==> src/rtl/mem_port_arbiter_if.sv <==
// Bundle of the I-fetch, D-access and RAM-side signals around the shared data RAM port.
// slave is the arbiter's view; master is the requesters-plus-RAM view.
interface mem_port_arbiter_if;
   logic        i_req;
   logic [31:0] i_addr;
   logic        i_ack;
   logic        i_rvalid;
   logic [31:0] i_rdata;

   logic        d_req;
   logic        d_we;
   logic [1:0]  d_size;
   logic        d_signed;
   logic [31:0] d_addr;
   logic [31:0] d_wdata;
   logic        d_ack;
   logic        d_rvalid;
   logic [31:0] d_rdata;
   logic        d_err;

   logic        mem_read_en;
   logic        mem_write_en;
   logic [3:0]  mem_write_sel;
   logic [31:0] mem_addr;
   logic [31:0] mem_wdata;
   logic [31:0] mem_rdata;

   modport slave (
      input  i_req, i_addr, d_req, d_we, d_size, d_signed, d_addr, d_wdata, mem_rdata,
      output i_ack, i_rvalid, i_rdata, d_ack, d_rvalid, d_rdata, d_err,
             mem_read_en, mem_write_en, mem_write_sel, mem_addr, mem_wdata
   );

   modport master (
      output i_req, i_addr, d_req, d_we, d_size, d_signed, d_addr, d_wdata, mem_rdata,
      input  i_ack, i_rvalid, i_rdata, d_ack, d_rvalid, d_rdata, d_err,
             mem_read_en, mem_write_en, mem_write_sel, mem_addr, mem_wdata
   );
endinterface

==> src/rtl/mem_port_arbiter.sv <==
// Single-port data RAM arbiter: D has priority, I wins after STARVE_LIMIT denied cycles.
// Handles sub-word store steering, load extraction/extension and misalignment traps.
module mem_port_arbiter #(
   parameter int unsigned STARVE_LIMIT = 4
) (
   input logic              clk,
   input logic              rst,
   mem_port_arbiter_if.slave bus
);
   localparam int unsigned CNT_W = 4;
   localparam logic [CNT_W-1:0] LIMIT = CNT_W'(STARVE_LIMIT);

   logic [CNT_W-1:0] starve_cnt;
   logic             grant_i;
   logic             grant_d;
   logic             misaligned;
   logic [3:0]       store_sel;
   logic [31:0]      store_data;
   logic [7:0]       lane_b;
   logic [15:0]      lane_h;
   logic [31:0]      load_data;
   logic             d_load_ok;

   logic             i_rvalid_q;
   logic             d_rvalid_q;
   logic             d_err_q;
   logic [31:0]      i_rdata_q;
   logic [31:0]      d_rdata_q;

   // No grant while reset is held so the RAM is never touched during reset.
   always_comb begin
      grant_i   = ~rst & bus.i_req & (~bus.d_req | (starve_cnt == LIMIT));
      grant_d   = ~rst & bus.d_req & ~grant_i;
      d_load_ok = grant_d & ~misaligned & ~bus.d_we;
   end

   always_comb begin
      case (bus.d_size)
         2'b00:   misaligned = 1'b0;
         2'b01:   misaligned = bus.d_addr[0];
         2'b10:   misaligned = |bus.d_addr[1:0];
         default: misaligned = 1'b1;
      endcase
   end

   // Store lane steering: replicate the right-justified data across lanes.
   always_comb begin
      store_sel  = 4'b0000;
      store_data = bus.d_wdata;
      case (bus.d_size)
         2'b00: begin
            store_sel  = 4'b0001 << bus.d_addr[1:0];
            store_data = {4{bus.d_wdata[7:0]}};
         end
         2'b01: begin
            store_sel  = bus.d_addr[1] ? 4'b1100 : 4'b0011;
            store_data = {2{bus.d_wdata[15:0]}};
         end
         2'b10: store_sel = 4'b1111;
         default: ;
      endcase
   end

   // Load extraction from the addressed lane, then sign or zero extension.
   always_comb begin
      case (bus.d_addr[1:0])
         2'b00:   lane_b = bus.mem_rdata[7:0];
         2'b01:   lane_b = bus.mem_rdata[15:8];
         2'b10:   lane_b = bus.mem_rdata[23:16];
         default: lane_b = bus.mem_rdata[31:24];
      endcase
      lane_h = bus.d_addr[1] ? bus.mem_rdata[31:16] : bus.mem_rdata[15:0];
      case (bus.d_size)
         2'b00:   load_data = {{24{bus.d_signed & lane_b[7]}}, lane_b};
         2'b01:   load_data = {{16{bus.d_signed & lane_h[15]}}, lane_h};
         default: load_data = bus.mem_rdata;
      endcase
   end

   always_comb begin
      bus.mem_read_en   = 1'b0;
      bus.mem_write_en  = 1'b0;
      bus.mem_write_sel = 4'b0000;
      bus.mem_addr      = 32'h0;
      bus.mem_wdata     = 32'h0;
      if (grant_i) begin
         bus.mem_read_en = 1'b1;
         bus.mem_addr    = {bus.i_addr[31:2], 2'b00};
      end else if (grant_d && !misaligned) begin
         bus.mem_addr = {bus.d_addr[31:2], 2'b00};
         if (bus.d_we) begin
            bus.mem_write_en  = 1'b1;
            bus.mem_write_sel = store_sel;
            bus.mem_wdata     = store_data;
         end else begin
            bus.mem_read_en = 1'b1;
         end
      end
   end

   always_ff @(posedge clk) begin
      if (rst) begin
         i_rvalid_q <= 1'b0;
         d_rvalid_q <= 1'b0;
         d_err_q    <= 1'b0;
         i_rdata_q  <= 32'h0;
         d_rdata_q  <= 32'h0;
         starve_cnt <= '0;
      end else begin
         i_rvalid_q <= grant_i;
         d_rvalid_q <= d_load_ok;
         d_err_q    <= grant_d & misaligned;
         if (grant_i) i_rdata_q <= bus.mem_rdata;
         if (d_load_ok) d_rdata_q <= load_data;
         if (bus.i_req && !grant_i)
            starve_cnt <= (starve_cnt == LIMIT) ? starve_cnt : starve_cnt + CNT_W'(1);
         else
            starve_cnt <= '0;
      end
   end

   // Responses are masked while reset is asserted so a response in flight is never seen.
   always_comb begin
      bus.i_ack    = grant_i;
      bus.d_ack    = grant_d;
      bus.i_rvalid = i_rvalid_q & ~rst;
      bus.d_rvalid = d_rvalid_q & ~rst;
      bus.d_err    = d_err_q & ~rst;
      bus.i_rdata  = rst ? 32'h0 : i_rdata_q;
      bus.d_rdata  = rst ? 32'h0 : d_rdata_q;
   end
endmodule

==> src/flat_wrapper.sv <==
// flat-port wrapper written by rule: the top's interface ports become plain ports
module mem_port_arbiter_flat 
#(
   parameter int unsigned STARVE_LIMIT = 4
)
  (clk, rst, bus_i_req, bus_i_addr, bus_d_req, bus_d_we, bus_d_size, bus_d_signed, bus_d_addr, bus_d_wdata, bus_mem_rdata, bus_i_ack, bus_i_rvalid, bus_i_rdata, bus_d_ack, bus_d_rvalid, bus_d_rdata, bus_d_err, bus_mem_read_en, bus_mem_write_en, bus_mem_write_sel, bus_mem_addr, bus_mem_wdata);
  mem_port_arbiter_if bus_i ();
  input logic clk;
  input logic rst;
  input wire logic [$bits(bus_i.i_req)-1:0] bus_i_req;
  input wire logic [$bits(bus_i.i_addr)-1:0] bus_i_addr;
  input wire logic [$bits(bus_i.d_req)-1:0] bus_d_req;
  input wire logic [$bits(bus_i.d_we)-1:0] bus_d_we;
  input wire logic [$bits(bus_i.d_size)-1:0] bus_d_size;
  input wire logic [$bits(bus_i.d_signed)-1:0] bus_d_signed;
  input wire logic [$bits(bus_i.d_addr)-1:0] bus_d_addr;
  input wire logic [$bits(bus_i.d_wdata)-1:0] bus_d_wdata;
  input wire logic [$bits(bus_i.mem_rdata)-1:0] bus_mem_rdata;
  output wire logic [$bits(bus_i.i_ack)-1:0] bus_i_ack;
  output wire logic [$bits(bus_i.i_rvalid)-1:0] bus_i_rvalid;
  output wire logic [$bits(bus_i.i_rdata)-1:0] bus_i_rdata;
  output wire logic [$bits(bus_i.d_ack)-1:0] bus_d_ack;
  output wire logic [$bits(bus_i.d_rvalid)-1:0] bus_d_rvalid;
  output wire logic [$bits(bus_i.d_rdata)-1:0] bus_d_rdata;
  output wire logic [$bits(bus_i.d_err)-1:0] bus_d_err;
  output wire logic [$bits(bus_i.mem_read_en)-1:0] bus_mem_read_en;
  output wire logic [$bits(bus_i.mem_write_en)-1:0] bus_mem_write_en;
  output wire logic [$bits(bus_i.mem_write_sel)-1:0] bus_mem_write_sel;
  output wire logic [$bits(bus_i.mem_addr)-1:0] bus_mem_addr;
  output wire logic [$bits(bus_i.mem_wdata)-1:0] bus_mem_wdata;
  assign bus_i.i_req = bus_i_req;
  assign bus_i.i_addr = bus_i_addr;
  assign bus_i.d_req = bus_d_req;
  assign bus_i.d_we = bus_d_we;
  assign bus_i.d_size = bus_d_size;
  assign bus_i.d_signed = bus_d_signed;
  assign bus_i.d_addr = bus_d_addr;
  assign bus_i.d_wdata = bus_d_wdata;
  assign bus_i.mem_rdata = bus_mem_rdata;
  assign bus_i_ack = bus_i.i_ack;
  assign bus_i_rvalid = bus_i.i_rvalid;
  assign bus_i_rdata = bus_i.i_rdata;
  assign bus_d_ack = bus_i.d_ack;
  assign bus_d_rvalid = bus_i.d_rvalid;
  assign bus_d_rdata = bus_i.d_rdata;
  assign bus_d_err = bus_i.d_err;
  assign bus_mem_read_en = bus_i.mem_read_en;
  assign bus_mem_write_en = bus_i.mem_write_en;
  assign bus_mem_write_sel = bus_i.mem_write_sel;
  assign bus_mem_addr = bus_i.mem_addr;
  assign bus_mem_wdata = bus_i.mem_wdata;
  mem_port_arbiter #(.STARVE_LIMIT(STARVE_LIMIT)) u_core (.clk(clk), .rst(rst), .bus(bus_i));
endmodule
==> config.mk <==
export PLATFORM = ihp-sg13g2
export DESIGN_NAME = mem_port_arbiter_flat
export DESIGN_NICKNAME = d
export VERILOG_FILES = /design/src/rtl/mem_port_arbiter_if.sv /design/src/rtl/mem_port_arbiter.sv /design/src/flat_wrapper.sv
export SDC_FILE = /design/constraint.sdc
export NUM_CORES = 1
export LEC_CHECK = 0
export ABC_AREA = 1
export BUFFER_PORTS_ARGS = -buffer_cell sg13g2_buf_4
export CAP_MARGIN = 10
export CORE_MARGIN = 20
export CORE_UTILIZATION = 51
export DETAILED_ROUTE_END_ITERATION = 12
export PLACE_DENSITY = 0.86
export SLEW_MARGIN = 20
export SYNTH_ARGS = -nofsm -noshare
export SYNTH_HDL_FRONTEND = slang
export SYNTH_SLANG_ARGS = --single-unit
==> constraint.sdc <==
create_clock -name clk -period 2.9 [get_ports clk]
set_input_delay 0.145 -clock clk [delete_from_list [all_inputs] [get_ports clk]]
set_output_delay 0.145 -clock clk [all_outputs]
set_load 0.02 [all_outputs]
==> results of run 1 <==
-- per-stage QoR --
stage | util (%) | std cells | hold WS (ns) | instance area (µm²) | setup WS (ns)
6_report | 82.04 | 1127 | 0.01135 | 13870 | 0.8393
5_1_grt | 82.04 | 1127 | 0.001092 | 13870 | 0.5969
4_1_cts | 80.98 | 1116 | 0.0004490 | 13690 | 0.7888
3_5_place_dp | 78.18 | 1088 | 0.2601 | 13210 | 1.160
3_3_place_gp | 78.18 | 1088 | 0.2602 | 13210 | 1.175
2_1_floorplan | - | 811 | 0.2454 | 9368 | 1.602
-- registers in the layout, indices dropped and copies added (netlist names) --
register           flops
u_core.d_rdata_q      32
u_core.i_rvalid_q      1
u_core.d_rvalid_q      1
u_core.i_rdata_q      32
u_core.d_err_q         1
u_core.starve_cnt      4
-- layout make-up --
type | count | area [µm²] | share of cell area, %
flip-flops and latches | 71 | 3478 | 25.08
tie cells | 73 | 529.8 | 3.820
repair buffers | 337 | 4523 | 32.62
inverters | 103 | 567.9 | 4.095
multi-input cells | 517 | 4327 | 31.20
clock buffers | 17 | 391.9 | 2.826
clock inverters | 9 | 48.99 | 0.3533
-- path summary, 6_finish.rpt --
check        depth (start not counted)                    to            startpoint
min reg2reg                          1  u_core.starve_cnt[0]  u_core.starve_cnt[0]
max                                 12     bus_mem_wdata[13]  u_core.starve_cnt[2]
max reg2reg                         11   u_core.d_rdata_q[4]  u_core.starve_cnt[2]
min                                  3   u_core.i_rdata_q[4]      bus_mem_rdata[4]
-- power breakdown --
part,internal [mW],switching (mW)
clock network,0.425,0.289
logic,0.217,0.212
registers,1.38,0.00560
total,2.02,0.507
-- cell usage in the layout, fill, tap and decap left out --
master | netlist | routed
buf_8 | 3 | 16
nand4_1 | 2 | 2
tiehi | 1 | 71
o21ai_1 | 49 | 49
nor2_2 | 4 | 4
nand2_2 | 3 | 3
dfrbpq_1 | 71 | 71
mux2_1 | 16 | 16
dlygate4sd3_1 | 0 | 13
a21oi_1 | 21 | 21
buf_1 | 30 | 54
buf_4 | 9 | 271
a221oi_1 | 8 | 8
xnor2_1 | 1 | 1
inv_1 | 101 | 110
nor2b_1 | 64 | 64
nand3_1 | 5 | 5
tielo | 1 | 2
inv_4 | 1 | 1
nor3_1 | 10 | 10
a22oi_1 | 9 | 9
inv_2 | 1 | 1
nand2_1 | 186 | 186
nor2_1 | 139 | 139
-- per-layer routing --
metal | routed length, µm | global-route usage (%)
Metal2 | 14500 | 31.68
Metal3 | 11540 | 19.06
Metal4 | 1009 | 0.1407
Metal5 | 16 | 0
-- cells in the mapped netlist (3+ instances only) --
library cell  count
buf_8             3
nand2_1         186
a221oi_1          8
o21ai_1          49
a21oi_1          21
inv_1           101
nor2_2            4
mux2_1           16
nor2b_1          64
nand3_1           5
nor3_1           10
nand2_2           3
buf_1            30
dfrbpq_1         71
a22oi_1           9
nor2_1          139
buf_2             5
buf_4             9
-- worst min-delay path, stage by stage --
cell	delay, ns
buf_4	0.06
inv_1	0.05
o21ai_1	0.06
-- cells by family after synthesis --
family | Yosys count | synth area share (%)
compound gates | 87 | 9.589
xor+xnor | 1 | 0.1640
buf+inv | 150 | 11.66
flops | 71 | 39.29
mux | 16 | 3.279
other cells | 2 | 0.1640
simple gates | 413 | 35.85
==> impl_metrics.toml, run 1 <==
[job]
max_cap_viols = 0

[synthesis]
dominantRegCellSynth = "dfrbpq_1"
syn_avg_cell_area_um2 = 11.96
synth.largest_area_cell = "dfrbpq_1"
syn-cell-area_um2 = 8852
synth_cell_types = 24
ys_ff_latch = 71
synth-warning-count = 1
synthTopCellsByArea = "dfrbpq_1 (39%), nand2_1 (15%), nor2_1 (11%)"
synth_top_area_share_pct = 39.29
synth_cells = 740
yosysSeqAreaShare_pct = 39.29

[critical_path]
slowest_stage = "nand3_1"
timing_worst_setup_path_type = "reg2out"
critical_path.max_stage_delay_ns = 0.35
timing.reg2reg.setup_slack_ns = 1.33
cell_chain_of_the_critical_path = "inv_1, nor2_1, nand2_1, nand2_1, nand2_1, inv_4, nor2b_1, nand3_1, buf_1, buf_1, nor2_1, buf_4"
timing.critical_path.max_delay_family = "simple AND/OR/NAND/NOR gates"
worstSetupEndpointType = "primary output"
crit_top_cell = "nand2_1"
critPathBufInv = 5
critical_path_peak_fanout = 8
setup.worst_path.start_class = "flop"
crit_arrival_ns = 1.92
required_ns = 2.76

[cells_and_area]
num-nets-final = 1256
fillerInstances = 754
layout-drive-gt1-share_pct = 26.26
n_diodes = 0
layout-area-overhead-vs-synth_pct = 56.65

[route]
wl_mm = 27.07
dr_total_vias = 5547
drtAntennaViolNets = 0
routed_via_density = 4.922
dr.pass1.iters = 5
drc_errors = 0
number_of_drc_markers_in_iteration_0 = 299
routedWlPerCell_um = 24.02

[clock_tree]
clk_path_buf_depth = 2
clock_tree.root_cell = "buf_4"
tritoncts = "built"
postCtsHoldBufs = 2
postCtsSetupBuffers = 0
cts_inserted_buffers = 17
clk_pin_slew_ns = 0.03
skew_pair_late_insertion_delay_ns = 0.34
htree_levels = 4
cts.sinks = 71
cts-resized-gates = 0

[timing]
setup_tns_ns = 0
hold_viol_final = 0
final_min_period_ns = 2.061
transition_time_at_the_pin_with_the_least_slew_margin_ns = 0.4098
drv_fanout = 1
finalMaxSlewViolations = 0
maxClockFrequency_mhz = 485.3
setup-violations-final = 0
final_cycle_share_pct = 71.06
worst_clock_skew_ns = 0.005286
rsz_0062_raised_after_global_routing = "false"
maxSlewHeadroom_pct = 83.66

[die]
coreArea_um2 = 16900
die_w_um = 171.8
floorplan.initialDensity_pct = 52.37
well_tap_count = 0
core.rowCount = 34
die_h_um = 171.8
fp.dieArea_um2 = 29500
io_pins = 275

[power]
power_mw = 2.525
powerDensity_nw_per_um2 = 182.1
total_leakage_power_nw = 306.0
worst_supply_voltage_drop_on_vdd_v = 0.003437

[status]
violations = "max-fanout violations"
outcome = "complete, but fails checks"

[global_routing]
pin_count_of_the_biggest_net_entering_global_routing = 17
grt_resource_usage_total_pct = 12.35
wire_length_of_the_first_global_routing_pass_mm = 39.41
via_count_of_the_first_global_routing_pass = 5383
global_route.overflow_total = 0
antenna_found_initial = 0

[placed_design]
port_buffers = 270
gpl.final_weighted_congestion = 0.6473
place_hpwl_mm = 22.98

[min_path]
worst_hold_path_type = "in2reg"
Power figures use the tool's default switching activity.
==> run 2, diff against run 1 <==
Settings changed: ABC_AREA 1 to 0, CORE_UTILIZATION 51 to 47, PLACE_DENSITY 0.86 to 0.82.
Clock period 2.9 ns to 1.9 ns, I/O delays scaled along.
==> run 2 against run 1 <==
The flow still finishes with violations (max-fanout violations). First-iteration DRC count up 7.4%. Sequential power up 54%. Flip-flop and latch count unchanged. Global-route usage up 0.95 points. Synthesized cell count down 25%.
==> impl_metrics.toml, run 2 <==
[die]
well_tap_count = 0
coreArea_um2 = 16960
floorplan.initialDensity_pct = 48.45
core.rowCount = 34
io_pins = 275
die_w_um = 172.2
fp.dieArea_um2 = 29670
die_h_um = 172.2

[route]
dr_total_vias = 5331
drc_errors = 0
dr.pass1.iters = 5
drtAntennaViolNets = 0
wire_length_on_metal2_mm = 14.19
routed_via_density = 5.524
metal4RoutedLength_mm = 1.143
number_of_drc_markers_in_iteration_0 = 321
detailroute.wirelength.metal3_mm = 13.61
wl_mm = 28.97
routedWlPerCell_um = 30.02

[synthesis]
syn-cell-area_um2 = 8219
dominantRegCellSynth = "dfrbpq_1"
synth-warning-count = 1
synth_cell_types = 33
synth.largest_area_cell = "dfrbpq_1"
synthTopCellsByArea = "dfrbpq_1 (42%), mux2_1 (8.4%), a21oi_1 (6.5%)"
most_used_standard_cells_in_the_synthesized_netlist = "dfrbpq_1 (71), inv_1 (63), a21oi_1 (59)"
synth_top_area_share_pct = 42.33
syn_avg_cell_area_um2 = 14.86
synth_cells = 553
ys_ff_latch = 71
yosys.cell_count.top_type = "dfrbpq_1"
yosysSeqAreaShare_pct = 42.33

[global_routing]
pin_count_of_the_biggest_net_entering_global_routing = 17
grt_resource_usage_total_pct = 13.31
global_route.overflow_total = 0
via_count_of_the_first_global_routing_pass = 5564
antenna_found_initial = 0
wire_length_of_the_first_global_routing_pass_mm = 42.47

[timing]
drv_fanout = 1
finalMaxSlewViolations = 0
final_min_period_ns = 1.745
transition_time_at_the_pin_with_the_least_slew_margin_ns = 0.5109
final_cycle_share_pct = 91.84
hold_viol_final = 0
setup_tns_ns = 0
worst_clock_skew_ns = 0.003392
final.setup.worst_slack_ns = 0.1550
rsz_0062_raised_after_global_routing = "false"
maxSlewHeadroom_pct = 79.63
setup-violations-final = 0
maxClockFrequency_mhz = 573.1

[cells_and_area]
layout.cells.most_common = "buf_4"
n_diodes = 0
layout-drive-gt1-share_pct = 30.78
layoutNonFillerInstCount = 965
largest_registers = "u_core.d_rdata_q (32), u_core.i_rdata_q (32), u_core.starve_cnt (4)"
layout-area-overhead-vs-synth_pct = 64.50
num-nets-final = 1094
final_cell_mix = "buf_4 (271), inv_1 (72), dfrbpq_1 (71), tiehi (71), buf_1 (64)"

[critical_path]
r2r_start = "u_core.starve_cnt[0]"
critical_path_sink = "bus_mem_wdata[30]"
worstSetupEndpointType = "primary output"
setup.worst_path.start_class = "flop"
setup.worst_path.start = "u_core.starve_cnt[0]"
end_of_the_worst_register_to_register_path = "u_core.i_rdata_q[13]"
reg2regPathDepth = 7
required_ns = 1.80
critical_path_peak_fanout = 7
timing.reg2reg.setup_slack_ns = 0.35
crit_arrival_ns = 1.65
timing_worst_setup_path_type = "reg2out"

[placed_design]
port_buffers = 270
dpl.cell_count = 907
gpl.final_weighted_congestion = 0.6706
pre_cts_ws_ns = 0.3669
place_hpwl_mm = 22.41

[clock_tree]
cts_inserted_buffers = 17
clock_tree.root_cell = "buf_4"
postCtsSetupBuffers = 0
tritoncts = "built"
clk_path_buf_depth = 2
skew_pair_late_insertion_delay_ns = 0.34
clk_pin_slew_ns = 0.03
cts-resized-gates = 0
cts.sinks = 71
htree_levels = 4
postCtsHoldBufs = 32

[status]
violations = "max-fanout violations"
outcome = "complete, but fails checks"

[job]
max_cap_viols = 0

[min_path]
worst_hold_path_type = "in2reg"

[power]
powerDensity_nw_per_um2 = 288.2
total_leakage_power_nw = 353.2
worst_supply_voltage_drop_on_vdd_v = 0.005145
[run 2: cell types whose count changed after synthesis, sizes merged, moves of 21 or more]
cell    delta
nor2      -85
o21ai     -42
inv       -38
a22oi     +30
nand2    -153
mux2      +22
and2      +21
a21oi     +40
nor2b     -21
a221oi    +25
[run 2: area by class of cell]
type	instances	area, µm²
tie	73	529.8
fill	666	3444
timing repair buffer	366	4906
clock buffer	17	391.9
sequential	71	3478
inverter	65	361.1
clock inverter	9	48.99
multi-input combinational	364	3805
[run 2: power by group]
group	switching (mW)	total, mW	internal (mW)
sequential	0.0123	2.12	2.10
combinational	0.323	0.684	0.361
clock	0.446	1.10	0.649
total	0.781	3.90	3.12
[run 2: how the worst min path moves through the flow]
stage / from / end / slack, ns / depth (start not counted)
2_1_floorplan: bus_mem_rdata[0] / u_core.d_rdata_q[0] / 0.21 / 2
3_3_place_gp: bus_mem_rdata[5] / u_core.d_rdata_q[5] / 0.28 / 3
3_5_place_dp: bus_mem_rdata[4] / u_core.d_rdata_q[4] / 0.28 / 3
4_1_cts: rst / u_core.i_rdata_q[7] / 0.02 / 3
5_1_grt: rst / u_core.i_rdata_q[7] / 0.007 / 3
6_report: rst / u_core.i_rdata_q[7] / 0.04 / 3
[run 2: worst max-delay path, stage by stage, from the launching register on]
cell,delay (ns)
dfrbpq_1,0.23
nand2b_1,0.12
nor3_2,0.05
nor3_2,0.13
nand2_1,0.24
buf_1,0.17
buf_1,0.14
nor2_1,0.10
buf_4,0.13
[run 2: kinds of logic (layout without fill, tap and decap cells)]
family	count (synthesis)	in the layout	synth area share, %
AO/OA/AOI/OAI	143	143	19.10
XOR/XNOR	3	3	0.5299
buffers and inverters	116	457	11.22
flip-flops	71	71	42.33
multiplexers	38	38	8.390
other	2	73	0.1766
AND/OR/NAND/NOR	180	180	18.26
[run 2: metal layers]
layer | global-route usage (%) | part of all wire, % | vias to the layer above
Metal1 | - | - | 2664
Metal4 | 0.4818 | 3.9 | 3
Metal2 | 32.51 | 49 | 2482
Metal5 | 0 | 0.083 | -
Metal3 | 21.49 | 47 | 182
[run 2: stage by stage]
step                      hold WS, ns  total power [mW]  instance area [µm²]  utilization [%]
after floorplan                0.2074             2.434                 8735                -
after detailed placement       0.2823             2.759                12560            74.02
final                         0.03599             3.897                13520            79.70
after global routing         0.007041             4.021                13520            79.70
after global placement         0.2800             2.743                12560            74.02
after CTS                     0.02432             3.870                13520            79.70
==> run 3, diff against run 2 <==
--- a/config.mk
+++ b/config.mk
@@ -12,2 +12,3 @@
 export CORE_UTILIZATION = 47
+export CTS_CLUSTER_SIZE = 6
 export DETAILED_ROUTE_END_ITERATION = 12
==> constraint.sdc (replaced) <==
create_clock -name clk -period 1.9 [get_ports clk]
set_input_delay 0.285 -clock clk [delete_from_list [all_inputs] [get_ports clk]]
set_output_delay 0.285 -clock clk [all_outputs]
set_load 0.02 [all_outputs]
==> run 3 against run 2 <==
Die area stayed put. Fmax shrank 0.56%. Count of clock-buffer cells in the layout stayed put. Wire length fell by 8.3%. Sequential power about the same. Critical path type unchanged. First-iteration DRC count shrank 18%. Combinational power shrank 6.9%. Final cell count down 3.3%. Largest power group unchanged. The flow still finishes with violations (max-fanout violations).
==> impl_metrics.toml, run 3 (same netlist as run 2, synthesis figures left out) <==
[status]
outcome = "complete, but fails checks"
violations = "max-fanout violations"

[route]
routed_via_density = 5.313
dr.pass1.iters = 5
routedWlPerCell_um = 28.48
drtAntennaViolNets = 0
dr_total_vias = 4957
wl_mm = 26.57
number_of_drc_markers_in_iteration_0 = 264
metal4RoutedLength_um = 884
detailroute.wirelength.metal3_mm = 13.35
drc_errors = 0
wire_length_on_metal2_mm = 12.33

[placed_design]
port_buffers = 270
dpl.cell_count = 904
pre_cts_ws_ns = 0.1618
detailed_place.area_um2 = 12540
place_hpwl_mm = 22.67
gpl.final_weighted_congestion = 0.6754

[timing]
worst_clock_skew_ns = 0.003295
final_min_period_ns = 1.755
transition_time_at_the_pin_with_the_least_slew_margin_ns = 0.2769
rsz_0062_raised_after_global_routing = "false"
holdWs_ns = 0.1334
maxClockFrequency_mhz = 569.8
hold_viol_final = 0
setup_tns_ns = 0
final_cycle_share_pct = 92.36
drv_fanout = 1
final.setup.worst_slack_ns = 0.1451
finalMaxSlewViolations = 0
maxSlewHeadroom_pct = 88.96
setup-violations-final = 0

[clock_tree]
tritoncts = "built"
postCtsHoldBufs = 0
cts.sinks = 71
skew_pair_late_insertion_delay_ns = 0.33
cts_inserted_buffers = 17
clk_path_buf_depth = 2
htree_levels = 4
clock_tree.root_cell = "buf_4"
clk_pin_slew_ns = 0.03

[cells_and_area]
layoutNonFillerInstCount = 933
final_cell_mix = "buf_4 (271), inv_1 (71), dfrbpq_1 (71), tiehi (71), a21oi_1 (59)"
largest_registers = "u_core.d_rdata_q (32), u_core.i_rdata_q (32), u_core.starve_cnt (4)"
layout-area-overhead-vs-synth_pct = 58.41
layout.cells.most_common = "buf_4"
num-nets-final = 1062
finalInstanceArea_um2 = 13020
n_diodes = 0
layout-drive-gt1-share_pct = 32.90
final_core_util_pct = 76.75

[power]
powerDensity_nw_per_um2 = 293.1
power_mw = 3.816
total_leakage_power_nw = 368.1
worst_supply_voltage_drop_on_vdd_v = 0.005199

[global_routing]
pin_count_of_the_biggest_net_entering_global_routing = 17
grt_resource_usage_total_pct = 12.21
via_count_of_the_first_global_routing_pass = 5252
global_route.overflow_total = 0
antenna_found_initial = 0
wire_length_of_the_first_global_routing_pass_mm = 39.17

[min_path]
worst_hold_path_type = "in2reg"

[critical_path]
cell_chain_of_the_critical_path = "nand2b_1, nor3_2, nor3_2, nand2_2, buf_1, inv_4, buf_1, and2_1, buf_4"
slowest_stage = "dfrbpq_1"
required_ns = 1.62
timing_worst_setup_path_type = "reg2out"
critical_path.max_stage_delay_ns = 0.23
worstSetupEndpointType = "primary output"
setup.worst_path.start_class = "flop"
crit_arrival_ns = 1.47
critical_path_peak_fanout = 6

[job]
max_cap_viols = 0

[die]
die_w_um = 172.2
core.rowCount = 34
well_tap_count = 0
io_pins = 275
die_h_um = 172.2
coreArea_um2 = 16960
fp.dieArea_um2 = 29670
floorplan.initialDensity_pct = 48.45
==> run 3: cell types whose count changed in the layout (fill, tap and decap cells not counted), moves of 2 or more <==
cell and change:
buf_2 +7, dlygate4sd3_1 -32, buf_1 -7, nand2_1 -2, nand2_2 +2
==> run 3: area by class of cell <==
class | instances | area (µm²)
Clock buffer | 17 | 391.9
Clock inverter | 9 | 48.99
Fill cell | 720 | 3945
Inverter | 65 | 362.9
Multi-Input combinational cell | 364 | 3812
Sequential cell | 71 | 3478
Tie cell | 73 | 529.8
Timing Repair Buffer | 334 | 4396
==> run 3: where the power goes <==
part / internal (mW) / switching (mW)
logic: 0.328 / 0.309
registers: 2.11 / 0.0102
clock network: 0.648 / 0.415
total: 3.08 / 0.734
==> run 3: path summary, 6_finish.rpt <==
kind | from | endpoint | slack (ns) | depth (start not counted)
max | u_core.starve_cnt[0] | bus_mem_wdata[5] | 0.15 | 9
min | bus_mem_rdata[4] | u_core.d_rdata_q[4] | 0.13 | 3
max reg2reg | u_core.starve_cnt[1] | u_core.d_rdata_q[22] | 0.46 | 7
min reg2reg | u_core.d_rdata_q[7] | u_core.d_rdata_q[7] | 0.31 | 2
==> run 3: metal layers <==
| layer | global-route usage, % | vias up | share of wire (%) |
|---|---|---|---|
| Metal2 | 27.79 | 2200 | 46 |
| Metal3 | 21.19 | 153 | 50 |
| Metal1 | - | 2600 | - |
| Metal4 | 0.5906 | 4 | 3.3 |
| Metal5 | 0 | - | 0.0075 |
==> run 3: worst max-delay path: cells and delay by family (launching register included) <==
kind,cells,cell delay (ns)
flip-flops,1,0.23
buffers and inverters,4,0.39
AND/OR/NAND/NOR,5,0.52
==> run 3: repair_timing <==
| item | CTS | global route |
|---|---|---|
| endpoints found under the hold margin | 0 | 0 |
| resized for setup | 2 | 6 |
| pin swaps | 0 | 2 |
| setup buffers | 0 | 3 |
| setup endpoints to repair | 17 | 39 |
